The PDK used here is IHP SG13G2 with a modified .lib file: the timing, capacitance and power values were changed, while the .lef, .gds and wire RC files are unchanged. All results below are for the modified .lib, and differ from what the original PDK gives.

### config.mk
export PLATFORM = ihp-sg13g2
export DESIGN_NAME = id_ex_hazard_ctrl
export DESIGN_NICKNAME = d
export VERILOG_FILES = /design/src/rtl/pipe_ctrl_pkg.sv /design/src/rtl/fwd_unit.sv /design/src/rtl/id_ex_hazard_ctrl.sv
export SDC_FILE = /design/constraint.sdc
export NUM_CORES = 1
export LEC_CHECK = 0
export ABC_CLOCK_PERIOD_IN_PS = 2600
export BUFFER_PORTS_ARGS = -buffer_cell sg13g2_buf_4
export CAP_MARGIN = 20
export CORE_AREA = 22 22 85 88
export CTS_BUF_LIST = sg13g2_buf_4
export DETAILED_ROUTE_END_ITERATION = 10
export DIE_AREA = 0 0 107 110
export GPL_TIMING_DRIVEN = 0
export LIB_FILES = /design/modified/sg13g2_stdcell_typ_1p20V_25C.lib
export PLACE_DENSITY = 0.5
export SYNTH_ARGS = -nofsm -noshare
export SYNTH_HDL_FRONTEND = slang
export SYNTH_SLANG_ARGS = --single-unit
### constraint.sdc
create_clock -name clk -period 2.6 [get_ports clk]
set_input_delay 0.13 -clock clk [delete_from_list [all_inputs] [get_ports clk]]
set_output_delay 0.13 -clock clk [all_outputs]
set_load 0.03 [all_outputs]
### src/rtl/pipe_ctrl_pkg.sv
// Shared types and constants for the ID/EX hazard controller and its forwarding units.
package pipe_ctrl_pkg;

  typedef enum logic [1:0] {
    RUN,
    STALL,
    FLUSH
  } hz_state_t;

  typedef enum logic [1:0] {
    FWD_RF  = 2'b00,
    FWD_EX  = 2'b01,
    FWD_MEM = 2'b10
  } fwd_sel_t;

  localparam logic [4:0] ALU_NOP = 5'd0;

  function automatic int unsigned max_u(input int unsigned a, input int unsigned b);
    return (a > b) ? a : b;
  endfunction

endpackage

### src/rtl/fwd_unit.sv
// Combinational operand forwarding select for one ID source operand.
module fwd_unit
  import pipe_ctrl_pkg::*;
#(
  parameter int unsigned REG_AW = 5
) (
  input  logic [REG_AW-1:0] rs_i,
  input  logic [REG_AW-1:0] ex_rd_i,
  input  logic              ex_we_i,
  input  logic              ex_is_load_i,
  input  logic [REG_AW-1:0] mem_rd_i,
  input  logic              mem_we_i,
  input  logic              kill_i,
  output fwd_sel_t          sel_o
);

  logic ex_hit;
  logic mem_hit;

  // A load result is not available in EX, so it is never a forwarding source.
  assign ex_hit  = ex_we_i & ~ex_is_load_i & (ex_rd_i != '0) & (ex_rd_i == rs_i);
  assign mem_hit = mem_we_i & (mem_rd_i != '0) & (mem_rd_i == rs_i);

  always_comb begin
    sel_o = FWD_RF;
    if (!kill_i) begin
      if (ex_hit) begin
        sel_o = FWD_EX;
      end else if (mem_hit) begin
        sel_o = FWD_MEM;
      end
    end
  end

endmodule

### src/rtl/id_ex_hazard_ctrl.sv
// ID/EX pipeline sequencing: load-use stalls, redirect flushes, operand forwarding selects.
// Optional perf counters are built when HAZARD_PERF_CNT_EN is defined.
module id_ex_hazard_ctrl
  import pipe_ctrl_pkg::*;
#(
  parameter int unsigned REG_AW            = 5,
  parameter int unsigned LOAD_STALL_CYCLES = 1,
  parameter int unsigned FLUSH_CYCLES      = 2
`ifdef HAZARD_PERF_CNT_EN
  ,
  parameter int unsigned CNT_W             = 16
`endif
) (
  input  logic              clk,
  input  logic              rst,
  input  logic [REG_AW-1:0] ID_rs_a,
  input  logic [REG_AW-1:0] ID_rs_b,
  input  logic              ID_uses_a,
  input  logic              ID_uses_b,
  input  logic [REG_AW-1:0] EX_rd,
  input  logic              EX_RF_WE,
  input  logic              EX_is_load,
  input  logic [REG_AW-1:0] MEM_rd,
  input  logic              MEM_RF_WE,
  input  logic              EX_ret_enable,
  input  logic              EX_branch_taken,
  output logic              IF_stall,
  output logic              ID_EX_bubble,
  output logic              IF_ID_flush,
  output logic [1:0]        fwd_sel_a,
  output logic [1:0]        fwd_sel_b,
  output logic              busy
`ifdef HAZARD_PERF_CNT_EN
  ,
  output logic [CNT_W-1:0]  stall_count,
  output logic [CNT_W-1:0]  flush_count
`endif
);

  localparam int unsigned CNT_MAX = max_u(LOAD_STALL_CYCLES, FLUSH_CYCLES);
  localparam int unsigned CW      = $clog2(CNT_MAX) + 1;

  // cnt holds the bubbles still owed after the current one, minus one.
  localparam logic [CW-1:0] STALL_RELOAD = (LOAD_STALL_CYCLES > 1) ? CW'(LOAD_STALL_CYCLES - 2) : '0;
  localparam logic [CW-1:0] FLUSH_RELOAD = (FLUSH_CYCLES > 1) ? CW'(FLUSH_CYCLES - 2) : '0;

  hz_state_t     state_q, state_d;
  logic [CW-1:0] cnt_q, cnt_d;

  logic     hz_lu;
  logic     redir;
  logic     stall_raw;
  logic     flush_raw;
  logic     kill;
  fwd_sel_t sel_a;
  fwd_sel_t sel_b;

  assign hz_lu = EX_is_load & EX_RF_WE & (EX_rd != '0)
               & ((ID_uses_a & (ID_rs_a == EX_rd)) | (ID_uses_b & (ID_rs_b == EX_rd)));
  assign redir = EX_ret_enable | EX_branch_taken;

  always_comb begin
    state_d   = state_q;
    cnt_d     = cnt_q;
    stall_raw = 1'b0;
    flush_raw = 1'b0;
    unique case (state_q)
      RUN: begin
        if (redir) begin
          flush_raw = 1'b1;
          if (FLUSH_CYCLES > 1) begin
            state_d = FLUSH;
            cnt_d   = FLUSH_RELOAD;
          end
        end else if (hz_lu) begin
          stall_raw = 1'b1;
          if (LOAD_STALL_CYCLES > 1) begin
            state_d = STALL;
            cnt_d   = STALL_RELOAD;
          end
        end
      end
      STALL: begin
        if (redir) begin
          // Redirect wins: the stalled instruction is on the wrong path anyway.
          flush_raw = 1'b1;
          if (FLUSH_CYCLES > 1) begin
            state_d = FLUSH;
            cnt_d   = FLUSH_RELOAD;
          end else begin
            state_d = RUN;
          end
        end else begin
          stall_raw = 1'b1;
          if (cnt_q == '0) begin
            state_d = RUN;
          end else begin
            cnt_d = cnt_q - CW'(1);
          end
        end
      end
      FLUSH: begin
        flush_raw = 1'b1;
        if (redir) begin
          if (FLUSH_CYCLES > 1) begin
            cnt_d = FLUSH_RELOAD;
          end else begin
            state_d = RUN;
          end
        end else if (cnt_q == '0) begin
          state_d = RUN;
        end else begin
          cnt_d = cnt_q - CW'(1);
        end
      end
      default: begin
        state_d = RUN;
        cnt_d   = '0;
      end
    endcase
  end

  always_ff @(posedge clk or posedge rst) begin
    if (rst) begin
      state_q <= RUN;
      cnt_q   <= '0;
    end else begin
      state_q <= state_d;
      cnt_q   <= cnt_d;
    end
  end

  assign IF_stall     = stall_raw & ~rst;
  assign IF_ID_flush  = flush_raw & ~rst;
  assign ID_EX_bubble = (stall_raw | flush_raw) & ~rst;
  assign busy         = (state_q != RUN) & ~rst;
  assign kill         = ID_EX_bubble | rst;

  fwd_unit #(
    .REG_AW(REG_AW)
  ) u_fwd_a (
    .rs_i        (ID_rs_a),
    .ex_rd_i     (EX_rd),
    .ex_we_i     (EX_RF_WE),
    .ex_is_load_i(EX_is_load),
    .mem_rd_i    (MEM_rd),
    .mem_we_i    (MEM_RF_WE),
    .kill_i      (kill),
    .sel_o       (sel_a)
  );

  fwd_unit #(
    .REG_AW(REG_AW)
  ) u_fwd_b (
    .rs_i        (ID_rs_b),
    .ex_rd_i     (EX_rd),
    .ex_we_i     (EX_RF_WE),
    .ex_is_load_i(EX_is_load),
    .mem_rd_i    (MEM_rd),
    .mem_we_i    (MEM_RF_WE),
    .kill_i      (kill),
    .sel_o       (sel_b)
  );

  assign fwd_sel_a = sel_a;
  assign fwd_sel_b = sel_b;

`ifdef HAZARD_PERF_CNT_EN
  logic [CNT_W-1:0] stall_cnt_q;
  logic [CNT_W-1:0] flush_cnt_q;

  always_ff @(posedge clk or posedge rst) begin
    if (rst) begin
      stall_cnt_q <= '0;
      flush_cnt_q <= '0;
    end else begin
      if (IF_stall && (stall_cnt_q != '1)) begin
        stall_cnt_q <= stall_cnt_q + CNT_W'(1);
      end
      if (IF_ID_flush && (flush_cnt_q != '1)) begin
        flush_cnt_q <= flush_cnt_q + CNT_W'(1);
      end
    end
  end

  assign stall_count = stall_cnt_q;
  assign flush_count = flush_cnt_q;
`endif

endmodule

### ihp-sg13g2_excerpts/config.mk
# Excerpt of ihp-sg13g2/config.mk
# A value set with ?= is a default, which the design's own settings replace.
export DONT_USE_CELLS += \
sg13g2_lgcp_1 \
sg13g2_sighold \
sg13g2_slgcp_1 \
sg13g2_dfrbp_2
export MIN_ROUTING_LAYER    ?= Metal2
export MAX_ROUTING_LAYER    ?= Metal5
### ihp-sg13g2_excerpts/tech.lef
# Excerpt of ihp-sg13g2/lef/sg13g2_tech.lef
LAYER Metal2
  TYPE ROUTING ;
  DIRECTION VERTICAL ;
  PITCH 0.48 ;
  WIDTH 0.20 ;
END Metal2
LAYER Metal3
  TYPE ROUTING ;
  DIRECTION HORIZONTAL ;
  PITCH 0.42 ;
  WIDTH 0.20 ;
END Metal3
LAYER Metal4
  TYPE ROUTING ;
  DIRECTION VERTICAL ;
  PITCH 0.48 ;
  WIDTH 0.20 ;
END Metal4
LAYER Metal5
  TYPE ROUTING ;
  DIRECTION HORIZONTAL ;
  PITCH 0.42 ;
  WIDTH 0.20 ;
END Metal5
# Excerpt of ihp-sg13g2/lef/sg13g2_stdcell.lef
SITE CoreSite
  CLASS CORE ;
  SIZE 0.48 BY 3.78 ;
END CoreSite
### ihp-sg13g2_excerpts/setRC.tcl
# Excerpt of ihp-sg13g2/setRC.tcl
# Resistance in kohm and capacitance in pF, per um of wire. Final timing uses extracted values instead.
set_layer_rc -layer Metal2 -resistance 2.53519E-03 -capacitance 1.69121E-04
set_layer_rc -layer Metal3 -resistance 1.54329E-03 -capacitance 1.82832E-04
set_layer_rc -layer Metal4 -resistance 6.31424E-04 -capacitance 1.66454E-04
set_layer_rc -layer Metal5 -resistance 6.84051E-04 -capacitance 8.57431E-05
set_wire_rc -signal -resistance 2.07259E-03 -capacitance 1.73072E-04
set_wire_rc -clock -resistance 2.48603E-03 -capacitance 1.44812E-04
### ihp-sg13g2_excerpts/modified/cells.lib
/* modified .lib (not the original values) */
/* Excerpt of the modified library that the flow read. Cells: for some kinds of gate, the type with
   the most instances after synthesis of the first run. Some cells of the worst setup path after
   synthesis of the first run are included. Some of that path's arcs have their delay table, with
   only the index points near the path's slews and loads. Further tables are examples, with their
   first few index points only. Other cells, attributes and tables are omitted. */
/* /design/modified/sg13g2_stdcell_typ_1p20V_25C.lib (modified) */
library (sg13g2_stdcell_typ_1p20V_25C) {
  delay_model : table_lookup;
  capacitive_load_unit (1,pf);
  leakage_power_unit : "1pW";
  time_unit : "1ns";
  voltage_unit : "1V";
  nom_voltage : 1.2;
  power_lut_template (POWER_7x7ds1) {
    variable_1 : input_transition_time;
    variable_2 : total_output_net_capacitance;
  }
  lu_table_template (TIMING_DELAY_7x7ds1) {
    variable_1 : input_net_transition;
    variable_2 : total_output_net_capacitance;
  }
  power_lut_template (passive_POWER_7x1ds1) {
    variable_1 : input_transition_time;
  }
  cell (sg13g2_a21oi_1) {
    area : 9.072;
    cell_leakage_power : 91.5816;
    pin (Y) {
      direction : "output";
      function : "!((A1*A2)+B1)";
      timing () {
        related_pin : "A1";
        timing_sense : negative_unate;
        timing_type : combinational;
        cell_rise (TIMING_DELAY_7x7ds1) {
          index_1 ("0.0186, 0.0966");
          index_2 ("0.001, 0.0234");
          values ( \
            "0.0455029, 0.173342", \
            "0.0704684, 0.204827" \
          );
        }
      }
    }
    pin (A1) {
      direction : "input";
      capacitance : 0.00397837;
    }
    pin (A2) {
      direction : "input";
      capacitance : 0.00402533;
    }
    pin (B1) {
      direction : "input";
      capacitance : 0.00379934;
    }
  }
  cell (sg13g2_and4_1) {
    area : 14.5152;
    cell_leakage_power : 167.1;
    pin (X) {
      direction : "output";
      function : "(A*B*C*D)";
      timing () {
        related_pin : "A";
        timing_sense : positive_unate;
        timing_type : combinational;
        cell_rise (TIMING_DELAY_7x7ds1) {
          index_1 ("0.0186, 0.0966");
          index_2 ("0.001, 0.0234");
          values ( \
            "0.106956, 0.184851", \
            "0.135228, 0.213768" \
          );
        }
      }
    }
    pin (A) {
      direction : "input";
      capacitance : 0.00229868;
    }
    pin (B) {
      direction : "input";
      capacitance : 0.00242092;
    }
    pin (C) {
      direction : "input";
      capacitance : 0.00241645;
    }
    pin (D) {
      direction : "input";
      capacitance : 0.00242418;
    }
  }
  cell (sg13g2_dfrbpq_1) {
    area : 48.9888;
    cell_leakage_power : 530.937;
    pin (Q) {
      direction : "output";
      function : "IQ";
      timing () {
        related_pin : "CLK";
        timing_sense : non_unate;
        timing_type : rising_edge;
        cell_rise (TIMING_DELAY_7x7ds1) {
          index_1 ("0.0186, 0.0966, 0.174");
          index_2 ("0.001, 0.0234");
          values ( \
            "0.146933, 0.208263", \
            "0.18225, 0.24412", \
            "0.206379, 0.268135" \
          );
        }
      }
    }
    pin (CLK) {
      direction : "input";
      capacitance : 0.0025758;
      internal_power () {
        rise_power (passive_POWER_7x1ds1) {
          index_1 ("0.0186, 0.0966");
          values ( \
            "0.0119305, 0.0115133" \
          );
        }
      }
    }
    pin (D) {
      direction : "input";
      capacitance : 0.00132025;
    }
    pin (RESET_B) {
      direction : "input";
      capacitance : 0.00473059;
    }
    ff (IQ,IQN) {
      clear : "RESET_B'";
      clocked_on : "CLK";
      next_state : "D";
    }
  }
  cell (sg13g2_inv_1) {
    area : 5.4432;
    cell_leakage_power : 47.8824;
    pin (Y) {
      direction : "output";
      function : "!(A)";
      timing () {
        related_pin : "A";
        timing_sense : negative_unate;
        timing_type : combinational;
        cell_rise (TIMING_DELAY_7x7ds1) {
          index_1 ("0.0186, 0.0966");
          index_2 ("0.001, 0.0234");
          values ( \
            "0.0207703, 0.0857459", \
            "0.0402317, 0.128653" \
          );
        }
      }
    }
    pin (A) {
      direction : "input";
      capacitance : 0.00278143;
    }
  }
  cell (sg13g2_nand2_1) {
    area : 7.2576;
    cell_leakage_power : 86.9328;
    pin (Y) {
      direction : "output";
      function : "!(A*B)";
      timing () {
        related_pin : "A";
        timing_sense : negative_unate;
        timing_type : combinational;
        cell_rise (TIMING_DELAY_7x7ds1) {
          index_1 ("0.0186, 0.0966");
          index_2 ("0.001, 0.0234");
          values ( \
            "0.022718, 0.0868603", \
            "0.0437056, 0.129513" \
          );
        }
      }
    }
    pin (A) {
      direction : "input";
      capacitance : 0.00357855;
    }
    pin (B) {
      direction : "input";
      capacitance : 0.00369287;
    }
  }
  cell (sg13g2_nor3_1) {
    area : 9.072;
    cell_leakage_power : 70.3622;
    pin (Y) {
      direction : "output";
      function : "!(A+B+C)";
      timing () {
        related_pin : "B";
        timing_sense : negative_unate;
        timing_type : combinational;
        cell_rise (TIMING_DELAY_7x7ds1) {
          index_1 ("0.0186, 0.0966");
          index_2 ("0.001, 0.0234, 0.039, 0.0648");
          values ( \
            "0.0542099, 0.205325, 0.309266, 0.480429", \
            "0.073327, 0.227159, 0.33138, 0.50309" \
          );
        }
      }
      internal_power () {
        related_pin : "C";
        rise_power (POWER_7x7ds1) {
          index_1 ("0.0186, 0.0966, 0.174");
          index_2 ("0.001, 0.0234, 0.039");
          values ( \
            "0.00337175, 0.00374265, 0.00373534", \
            "0.00321853, 0.00349913, 0.00351625", \
            "0.0033522, 0.00343584, 0.00345361" \
          );
        }
      }
    }
    pin (A) {
      direction : "input";
      capacitance : 0.00304109;
    }
    pin (B) {
      direction : "input";
      capacitance : 0.00305248;
    }
    pin (C) {
      direction : "input";
      capacitance : 0.00292775;
    }
  }
  cell (sg13g2_o21ai_1) {
    area : 9.072;
    cell_leakage_power : 96.2464;
    pin (Y) {
      direction : "output";
      function : "!((A1+A2)*B1)";
      timing () {
        related_pin : "A2";
        timing_sense : negative_unate;
        timing_type : combinational;
        cell_rise (TIMING_DELAY_7x7ds1) {
          index_1 ("0.0186, 0.0966, 0.174");
          index_2 ("0.001, 0.0234, 0.039");
          values ( \
            "0.068426, 0.253146, 0.378771", \
            "0.10284, 0.294831, 0.420868", \
            "0.126994, 0.33555, 0.4621" \
          );
        }
        cell_fall (TIMING_DELAY_7x7ds1) {
          index_1 ("0.0186, 0.0966");
          index_2 ("0.001, 0.0234, 0.039");
          values ( \
            "0.0460072, 0.156397, 0.231496", \
            "0.0732018, 0.197427, 0.273496" \
          );
        }
      }
    }
    pin (A1) {
      direction : "input";
      capacitance : 0.00401214;
    }
    pin (A2) {
      direction : "input";
      capacitance : 0.00397531;
    }
    pin (B1) {
      direction : "input";
      capacitance : 0.00381946;
    }
  }
  cell (sg13g2_or2_1) {
    area : 9.072;
    pin (X) {
      direction : "output";
      function : "(A+B)";
      timing () {
        related_pin : "A";
        timing_sense : positive_unate;
        timing_type : combinational;
        cell_rise (TIMING_DELAY_7x7ds1) {
          index_1 ("0.0966, 0.174");
          index_2 ("0.001, 0.0234");
          values ( \
            "0.113172, 0.193634", \
            "0.142171, 0.223685" \
          );
        }
      }
    }
    pin (A) {
      direction : "input";
      capacitance : 0.00224656;
    }
    pin (B) {
      direction : "input";
      capacitance : 0.00209038;
    }
  }
  cell (sg13g2_or4_1) {
    area : 14.5152;
    cell_leakage_power : 74.4654;
    pin (X) {
      direction : "output";
      function : "(A+B+C+D)";
      timing () {
        related_pin : "A";
        timing_sense : positive_unate;
        timing_type : combinational;
        cell_fall (TIMING_DELAY_7x7ds1) {
          index_1 ("0.0186, 0.0966, 0.174");
          index_2 ("0.001, 0.0234");
          values ( \
            "0.225453, 0.330683", \
            "0.257137, 0.362342", \
            "0.279993, 0.385955" \
          );
        }
      }
    }
    pin (A) {
      direction : "input";
      capacitance : 0.00235494;
    }
    pin (B) {
      direction : "input";
      capacitance : 0.00227241;
    }
    pin (C) {
      direction : "input";
      capacitance : 0.00224259;
    }
    pin (D) {
      direction : "input";
      capacitance : 0.00216788;
    }
  }
  cell (sg13g2_xor2_1) {
    area : 14.5152;
    cell_leakage_power : 121.979;
    pin (X) {
      direction : "output";
      function : "(A^B)";
      timing () {
        related_pin : "A";
        timing_sense : non_unate;
        timing_type : combinational;
        cell_rise (TIMING_DELAY_7x7ds1) {
          index_1 ("0.0186, 0.0966, 0.174");
          index_2 ("0.001, 0.0234, 0.039");
          values ( \
            "0.0663606, 0.215454, 0.317567", \
            "0.0986937, 0.252857, 0.355303", \
            "0.11848, 0.284342, 0.387645" \
          );
        }
      }
      internal_power () {
        related_pin : "B";
        rise_power (POWER_7x7ds1) {
          index_1 ("0.0186, 0.0966, 0.174");
          index_2 ("0.001, 0.0234, 0.039");
          values ( \
            "0.00608567, 0.00572708, 0.0055417", \
            "0.00548886, 0.00544131, 0.00532154", \
            "0.00535556, 0.0053737, 0.00528579" \
          );
        }
      }
    }
    pin (A) {
      direction : "input";
      capacitance : 0.00603253;
    }
    pin (B) {
      direction : "input";
      capacitance : 0.00539239;
    }
  }
}
The following results are with the modified .lib, not the original.
Cells and area after synthesis of the first run, for the excerpt's cell types
{ "synth_cell_usage": {"columns": ["lib_cell", "count", "total_area_um2"], "rows": [
  ["xor2_1", 16, 232.2],
  ["nor3_1", 10, 90.7],
  ["a21oi_1", 5, 45.4],
  ["nand2_1", 5, 36.3],
  ["dfrbpq_1", 4, 196.0],
  ["o21ai_1", 4, 36.3],
  ["inv_1", 4, 21.8],
  ["or4_1", 2, 29.0],
  ["and4_1", 1, 14.5],
  ["or2_1", 1, 9.1],
  ["other types (8)", 27, 261.2],
  ["total", 79, 972.4]
]} }

Slew, load and delay along the worst setup path after synthesis of the first run
OpenSTA, ideal clock, no wires.
{ "synth_path_start": {"path_type": "input to output", "input_arrival_ns": 0.1300} }
{ "synth_path_arcs": {"columns": ["lib_cell", "arc", "edges", "in_slew_ns", "fanout", "output_load_pF", "cell_delay_ns", "t_out_ns"], "rows": [
  ["or4_1", "A to X", "fall to fall", 0.0000, 1, 0.0038, 0.2308, 0.3608],
  ["o21ai_1", "A2 to Y", "fall to rise", 0.0538, 3, 0.0083, 0.1450, 0.5059],
  ["or2_1", "A to X", "rise to rise", 0.1412, 2, 0.0063, 0.1492, 0.6550],
  ["o21ai_1", "A2 to Y", "rise to fall", 0.0484, 1, 0.0031, 0.0671, 0.7221],
  ["nor3_1", "B to Y", "fall to rise", 0.0534, 1, 0.0300, 0.2591, 0.9812]
]} }
{ "synth_capture": {"t_arrival_ns": 0.9812, "required_time_ns": 2.4700, "slack_ns": 1.4888} }

The following results are with the modified .lib, not the original.
==> results of run 1 <==
-- per-layer routing --
layer | vias to the layer above | part of all wire [%]
Metal1 | 357 | -
Metal2 | 253 | 53
Metal3 | 3 | 47
Metal4 | 0 | 0.24
Metal5 | - | 0
-- kinds of logic after synthesis --
| kind of cell | count (synthesis) | share of synthesized area [%] |
|---|---|---|
| AOI/OAI and AO/OA | 11 | 10.63 |
| xor gates and xnor gates | 21 | 31.35 |
| buffers and inverters | 4 | 2.239 |
| and+or+nand+nor | 39 | 35.64 |
| DFF | 4 | 20.15 |
-- worst paths after layout --
path / endpoint / depth (start not counted)
worst min-delay path: state_q[0]$_DFFE_PP0P_ / 4
worst max register to register: cnt_q[0]$_DFFE_PP0P_ / 3
min in group asynchronous: cnt_q[1]$_DFFE_PP0P_ / 2
max in group asynchronous: state_q[0]$_DFFE_PP0P_ / 2
worst max-delay path: ID_EX_bubble / 6
worst min register to register: cnt_q[1]$_DFFE_PP0P_ / 2
-- worst reg2reg max path, stage delays in order, from the launching register on --
cell and delay (ns):
dfrbpq_1 0.22, nor2_1 0.16, a22oi_1 0.11, nor2b_1 0.05
-- report_power, final --
part	switching [mW]	internal [mW]
registers	0.000867	0.0896
logic	0.0285	0.0450
clock network	0.0150	0.0593
total	0.0444	0.194
-- through the flow --
step                std cells  hold slack, ns  utilization (%)  power, mW
global route              118          0.1797            38.08     0.2503
floorplan                  79          0.2516                -     0.1169
detailed placement        115          0.2767            37.00     0.1650
CTS                       118          0.1778            38.08     0.2402
global placement          115          0.2745            37.00     0.1641
finish                    118          0.1790            38.08     0.2384
-- layout make-up --
type | instances | area, µm²
Sequential cell | 4 | 196.0
Timing Repair Buffer | 36 | 522.5
Inverter | 4 | 21.77
Fill cell | 285 | 2502
Clock buffer | 3 | 43.55
Multi-Input combinational cell | 71 | 754.8
-- flip-flops by register name, indices dropped and copies added (netlist names) --
signal,count
state_q,2
cnt_q,2
-- cell usage in the layout (no fill, tap or decap), drive strengths merged --
master,count
buf,39
xor2,16
nor2,10
nor3,10
nand2,5
a21oi,5
xnor2,5
o21ai,4
inv,4
nand3,4
dfrbpq,4
nor2b,3
a22oi,2
or4,2
or2,2
and2,1
nor4,1
and4,1
==> flow_summary.json, run 1 <==
{
  "synthTopCellsByCount": "xor2_1 (16), nor2_1 (10), nor3_1 (10)",
  "cts_tree": "done",
  "initial_utilization_pct": 24.07,
  "crit_type": "reg2out",
  "fmax_mhz": 745.7,
  "dr_wl_metal3_um": 1384,
  "drtIter0Drc": 19,
  "synth_top_area_share_pct": 23.88,
  "metal4_usage_pct": 0,
  "nets": 149,
  "track_usage_pct": 3.810,
  "tightest_slew_ns": 0.1939,
  "yosysTopAreaCell": "xor2_1",
  "crit_chain": "nor2_1 > nand3_1 > or2_1 > or2_2 > a21oi_1 > buf_4",
  "grt_max_degree": 7,
  "ys_top_cells_by_area": "xor2_1 (24%), dfrbpq_1 (20%), nor3_1 (9.3%)",
  "clkTransAtPathRegs_ns": 0.03,
  "min_period_ns": 1.341,
  "drv_cap": 0,
  "finalHoldViolations": 0,
  "syn-cell-area_um2": 972.5,
  "tap_cells": 0,
  "place_worst_setup_slack_ns": 1.258,
  "place_area_um2": 1495,
  "clock_skew_ns": 0.0006082,
  "vias": 613,
  "diodes": 0,
  "firstDrtPassIters": 4,
  "wl_metal4_um": 7,
  "gp_congestion": 0.5545,
  "setup_ws_ns": 1.259,
  "crit_family": "simple AND/OR/NAND/NOR gates",
  "grt.busiest_layer": "Metal2",
  "ys_ff_latch": 4,
  "metal2_usage_pct": 9.477,
  "io_pins": 37,
  "post_cts_resized": 0,
  "r2r_slack_ns": 1.96,
  "antenna_found_initial": 0,
  "power.density_nw_per_um2": 155.0,
  "cpPeakStageDelay_ns": 0.22,
  "fp.dieH_um": 110,
  "slew_viol_final": 0,
  "fp.coreArea_um2": 4041,
  "grt-ovfl-total": 0,
  "port-buffer-count": 36,
  "leakage_nw": 119.7,
  "syn_inst": 79,
  "die_x_um": 107,
  "viasPerCell": 5.195,
  "ctsHoldBuffers": 0,
  "path_max_fanout": 6,
  "cts-root-buf": "buf_4",
  "drv_fanout": 0,
  "cts_max_path_buffers": 2,
  "crit_path_start_kind": "register",
  "postCtsSetupRepairBufs": 0,
  "cts_max_level": 1,
  "cts_inserted_buffers": 3,
  "stdcell_area_um2": 1539,
  "drc": 0,
  "peakVddDrop_mv": 0.5905,
  "cp.required_ns": 2.47,
  "wl_metal2_um": 1573,
  "setup_viol": 0,
  "synth.most_common_cell": "xor2_1",
  "yosysWarnings": 1,
  "crit_buf_inv": 1,
  "min_period_over_period_pct": 51.58,
  "clock_latency_ns": 0.16,
  "dieArea_um2": 11770,
  "wire_per_inst_um": 25.13,
  "arrival_ns": 1.21,
  "antenna_left": 0,
  "status": "finished, final reports clean",
  "setup_tns_ns": 0,
  "wl_um": 2965,
  "end_kind": "output pin",
  "cp-startpoint": "state_q[1]$_DFFE_PP0P_",
  "seq_area_frac_synth_pct": 20.15,
  "relSlewSlack_pct": 92.27,
  "syn_area_per_cell_um2": 12.31,
  "r2r_start": "state_q[1]$_DFFE_PP0P_",
  "hold_path.class": "in2reg",
  "drive_above_1_share_pct": 33.90,
  "ys.flop_type": "dfrbpq_1",
  "hold_start": "EX_branch_taken",
  "syn-num-nets": 108,
  "cp_slowest_cell": "dfrbpq_1",
  "rsz0062_at_grt": "no",
  "place_hpwl_um": 2714,
  "metal3_usage_pct": 6.115,
  "grt_pass1_vias": 702,
  "clock_sinks": 4,
  "syn2layout_area_growth_pct": 58.21,
  "ys_types": 18,
  "row_count": 17,
  "grt_pass1_wl_um": 4766
}
(Power assumes the default switching activity.)
==> inputs of run 2 (changes only) <==
- ABC_CLOCK_PERIOD_IN_PS: 2600 -> 1300
- clock period: 2.6 -> 1.3 ns (I/O delays scaled with it)
The following results are with the modified .lib, not the original.
==> run 2 against run 1 <==
Combinational power up 100%. First-iteration DRC count is 58% higher. Via count is 0.98% lower. Final area rose by 0.71%. Sequential power up 100%. Die area stayed put. Critical path depth up 1. Critical path type is now in2out. Largest cell class unchanged. Largest power group unchanged.
==> flow_summary.json, run 2 (synthesis results as in run 1) <==
{
  "pwr-share-seq_pct": 38.0,
  "setup_viol": 0,
  "cpPeakStageDelay_ns": 0.26,
  "io_pins": 37,
  "gp_congestion": 0.5545,
  "r2r_cells": 3,
  "row_count": 17,
  "rsz0062_at_grt": "no",
  "clock_sinks": 4,
  "min_period_over_period_pct": 93.20,
  "leakage_nw": 119.9,
  "relSlewSlack_pct": 92.27,
  "stdcell_area_um2": 1550,
  "clock_skew_ns": 0.0006033,
  "cts_max_path_buffers": 2,
  "path_depth": 7,
  "crit_path_start_kind": "input port",
  "status": "finished, final reports clean",
  "antenna_found_initial": 0,
  "drtIter0Drc": 30,
  "antenna_left": 0,
  "dieArea_um2": 11770,
  "track_usage_pct": 3.810,
  "drc": 0,
  "finalHoldViolations": 0,
  "die_x_um": 107,
  "drv_fanout": 0,
  "tightest_slew_ns": 0.1939,
  "reg_top3": "cnt_q (2), state_q (2)",
  "fp.dieH_um": 110,
  "place_hpwl_um": 2714,
  "crit_buf_inv": 2,
  "wl_um": 2965,
  "layout_commonest_cell": "buf_4",
  "wire_per_inst_um": 25.13,
  "nets": 149,
  "fp.coreArea_um2": 4041,
  "diodes": 0,
  "crit_family": "simple AND/OR/NAND/NOR gates",
  "r2r_start": "state_q[0]$_DFFE_PP0P_",
  "path_max_fanout": 3,
  "grt_max_degree": 7,
  "postCtsSetupRepairBufs": 0,
  "grt_pass1_vias": 702,
  "ctsHoldBuffers": 0,
  "p_int_uw": 389.2,
  "arrival_ns": 1.15,
  "power.density_nw_per_um2": 308.8,
  "final_core_util_pct": 38.35,
  "hold_path.class": "in2reg",
  "min_to": "state_q[0]$_DFFE_PP0P_",
  "clkTransAtPathRegs_ns": 0.03,
  "r2r_slack_ns": 0.70,
  "cts_max_level": 1,
  "post_cts_resized": 0,
  "cts_tree": "done",
  "crit_type": "in2out",
  "hold_depth": 4,
  "power_frac_comb_pct": 30.9,
  "timing.rr.end": "cnt_q[0]$_DFFE_PP0P_",
  "setup_tns_ns": 0,
  "switching_share_pct": 18.63,
  "mostFrequentLayoutCells": "buf_4 (39), xor2_1 (16), nor3_1 (10), nor2_1 (9)",
  "viasPerCell": 5.144,
  "crit_top_cell": "buf_4",
  "drive_above_1_share_pct": 36.44,
  "place_area_um2": 1495,
  "initial_utilization_pct": 24.07,
  "peakVddDrop_mv": 1.193,
  "grt_pass1_wl_um": 4766,
  "end_kind": "output pin",
  "hold_start": "EX_branch_taken",
  "slew_viol_final": 0,
  "cp_slowest_cell": "or4_1",
  "clock_latency_ns": 0.16,
  "vias": 607,
  "tap_cells": 0,
  "p_sw_uw": 89.15,
  "syn2layout_area_growth_pct": 59.33,
  "cts-root-buf": "buf_4",
  "cts_inserted_buffers": 3,
  "min_period_ns": 1.212,
  "cp.required_ns": 1.24,
  "grt-ovfl-total": 0,
  "crit_chain": "buf_4 > or4_1 > o21ai_1 > or2_1 > or2_2 > and4_1 > buf_4",
  "fmax_mhz": 825.3,
  "clkPwrFrac_pct": 31.1,
  "firstDrtPassIters": 4,
  "port-buffer-count": 36,
  "drv_cap": 0
}
[run 2: cell types whose count changed in the layout (fill, tap and decap cells not counted)]
cell      delta
nor2_1       -1
dfrbpq_1     -1
nor2_2       +1
dfrbpq_2     +1
a21oi_1      -1
a21oi_2      +1
[run 2: how the worst max path moves through the flow]
stage                                      start      endpoint  slack, ns
after CTS                 state_q[1]$_DFFE_PP0P_  ID_EX_bubble       0.02
final                                   EX_rd[0]  fwd_sel_b[1]       0.09
after detailed placement                EX_rd[0]  fwd_sel_b[1]       0.09
after floorplan           state_q[1]$_DFFE_PP0P_      IF_stall       0.29
after global placement                  EX_rd[0]  fwd_sel_b[1]       0.07
after global routing      state_q[0]$_DFFE_PP0P_      IF_stall       0.02
[run 2: metal layers]
metal / wire length, µm / up-vias / track usage, %
Metal5: 0 / - / 0
Metal1: - / 356 / -
Metal3: 1372 / 3 / 6.115
Metal4: 5 / 0 / 0
Metal2: 1588 / 248 / 9.477
[run 2: power groups by stage]
| stage | clock network [mW] | logic [mW] | registers [mW] |
|---|---|---|---|
| floorplan | 0 | 0.0520 | 0.182 |
| global placement | 0 | 0.146 | 0.182 |
| detailed placement | 0 | 0.148 | 0.182 |
| CTS | 0.151 | 0.148 | 0.181 |
| global route | 0.159 | 0.161 | 0.182 |
| finish | 0.149 | 0.148 | 0.182 |
[run 2: tightest hold or removal path, cell delays in order]
cell     delay, ns
buf_4         0.07
nor3_1        0.03
nand2_1       0.05
nor2_1        0.02
[run 2: stage by stage]
step | instances | hold WS [ns] | worst slack (ns) | power, mW
3_3_place_gp | 115 | 0.2745 | 0.07157 | 0.3282
4_1_cts | 118 | 0.1128 | 0.01583 | 0.4803
2_1_floorplan | 79 | 0.1866 | 0.2873 | 0.2338
6_report | 118 | 0.1141 | 0.08837 | 0.4785
3_5_place_dp | 115 | 0.2767 | 0.08848 | 0.3300
5_1_grt | 118 | 0.1147 | 0.01724 | 0.5022
[run 2: layout make-up]
type | count | area (µm²)
inverter | 4 | 21.77
multi-input combinational | 71 | 763.9
clock buffer | 3 | 43.55
timing repair buffer | 36 | 522.5
sequential | 4 | 197.8
fill | 282 | 2491
==> inputs of run 3 (changes only) <==
- CTS_BUF_LIST: sg13g2_buf_4 -> not set
The following results are with the modified .lib, not the original.
==> run 3 against run 2 <==
Sequential power barely moved. Count of clock-buffer cells in the layout is the same. Critical path depth unchanged. Non-clock buffer count stayed put. Final cell count stayed put. Clock power decreased by 39%. Fmax grew 0.69%. Utilization decreased by 0.54 points. Combinational power barely moved. Worst setup slack improved by 0.0084 ns.
==> flow_summary.json, run 3 (synthesis results as in run 1) <==
{
  "crit_type": "in2out",
  "mostFrequentLayoutCells": "buf_4 (36), xor2_1 (16), nor3_1 (10), nor2_1 (9)",
  "firstDrtPassIters": 4,
  "setup_tns_ns": 0,
  "row_count": 17,
  "grt_pass1_vias": 698,
  "tap_cells": 0,
  "crit_family": "simple AND/OR/NAND/NOR gates",
  "wl_metal4_um": 12,
  "wl_um": 2972,
  "tightest_slew_ns": 0.1939,
  "gp_congestion": 0.5545,
  "peakVddDrop_mv": 1.180,
  "power.density_nw_per_um2": 275.1,
  "grt_pass1_wl_um": 4744,
  "drive_above_1_share_pct": 35.59,
  "drtIter0Drc": 27,
  "nets": 149,
  "hold_path.class": "in2reg",
  "fp.dieH_um": 110,
  "status": "finished, final reports clean",
  "min_period_over_period_pct": 92.56,
  "crit_top_cell": "buf_4",
  "antenna_left": 0,
  "clkTransAtPathRegs_ns": 0.03,
  "dr_wl_metal3_um": 1373,
  "wl_metal2_um": 1586,
  "initial_utilization_pct": 24.07,
  "clock_skew_ns": 0.001026,
  "crit_path_start_kind": "input port",
  "cts_inserted_buffers": 3,
  "cp_slowest_cell": "or4_1",
  "layout_commonest_cell": "buf_4",
  "port-buffer-count": 36,
  "power_uw": 420.2,
  "grt_max_degree": 7,
  "clock_sinks": 4,
  "crit_chain": "buf_4 > or4_1 > o21ai_1 > or2_1 > or2_2 > and4_1 > buf_4",
  "place_hpwl_um": 2714,
  "arrival_ns": 1.14,
  "cts_tree": "done",
  "syn2layout_area_growth_pct": 57.09,
  "min_period_ns": 1.203,
  "fp.coreArea_um2": 4041,
  "cts-root-buf": "buf_2",
  "die_x_um": 107,
  "cts_max_level": 1,
  "drc": 0,
  "fmax_mhz": 831.1,
  "rsz0062_at_grt": "no",
  "post_cts_resized": 0,
  "finalHoldViolations": 0,
  "ctsHoldBuffers": 0,
  "drv_fanout": 0,
  "cp.required_ns": 1.24,
  "vias": 612,
  "wire_per_inst_um": 25.19,
  "postCtsSetupRepairBufs": 0,
  "relSlewSlack_pct": 92.27,
  "leakage_nw": 120.3,
  "crit_buf_inv": 2,
  "diodes": 0,
  "track_usage_pct": 3.801,
  "cts_max_path_buffers": 2,
  "top_layer_used": "Metal4",
  "end_kind": "output pin",
  "setup_viol": 0,
  "cpPeakStageDelay_ns": 0.26,
  "final_core_util_pct": 37.81,
  "reg_top3": "cnt_q (2), state_q (2)",
  "slew_viol_final": 0,
  "clock_latency_ns": 0.14,
  "path_max_fanout": 3,
  "drv_cap": 0,
  "viasPerCell": 5.186,
  "dieArea_um2": 11770,
  "antenna_found_initial": 0,
  "io_pins": 37,
  "grt-ovfl-total": 0
}
run 3: cell count changes in the layout (fill, tap and decap cells not counted):
cell | before | now
buf_2 | 0 | 3
buf_4 | 39 | 36
a21oi_1 | 4 | 5
a21oi_2 | 1 | 0
run 3: worst min-delay path: stages:
cell and delay (ns):
buf_4 0.07, nor3_1 0.03, nand2_1 0.05, nor2_1 0.02
run 3: power breakdown:
| group | internal (mW) | switching (mW) |
|---|---|---|
| registers | 0.180 | 0.00183 |
| clock network | 0.0637 | 0.0274 |
| logic | 0.0903 | 0.0570 |
| total | 0.334 | 0.0863 |
run 3: layer usage:
metal	vias up	track usage, %
Metal1	357	-
Metal2	250	9.436
Metal3	5	6.115
Metal4	0	0
Metal5	-	0
run 3: cell type report:
type | count | area, µm²
Clock buffer | 3 | 27.22
Fill cell | 285 | 2513
Inverter | 4 | 21.77
Multi-Input combinational cell | 71 | 758.4
Sequential cell | 4 | 197.8
Timing Repair Buffer | 36 | 522.5
run 3: per-stage QoR:
stage | std cells | setup slack (ns) | cell area [µm²] | hold slack, ns
2_1_floorplan | 79 | 0.2873 | 972.5 | 0.1866
3_3_place_gp | 115 | 0.07157 | 1495 | 0.2745
3_5_place_dp | 115 | 0.08848 | 1495 | 0.2767
4_1_cts | 118 | 0.03472 | 1522 | 0.1321
5_1_grt | 118 | 0.01219 | 1528 | 0.1331
6_report | 118 | 0.09673 | 1528 | 0.1333
run 3: final timing paths:
kind,from,end,slack (ns),cells past startpoint
min reg2reg,cnt_q[1]$_DFFE_PP0P_,cnt_q[1]$_DFFE_PP0P_,0.29,2
min in group asynchronous,rst,cnt_q[1]$_DFFE_PP0P_,0.23,2
max in group asynchronous,rst,state_q[0]$_DFFE_PP0P_,1.05,2
max,EX_rd[0],fwd_sel_b[1],0.1,7
min,EX_branch_taken,state_q[0]$_DFFE_PP0P_,0.13,4
max reg2reg,state_q[0]$_DFFE_PP0P_,cnt_q[0]$_DFFE_PP0P_,0.70,3
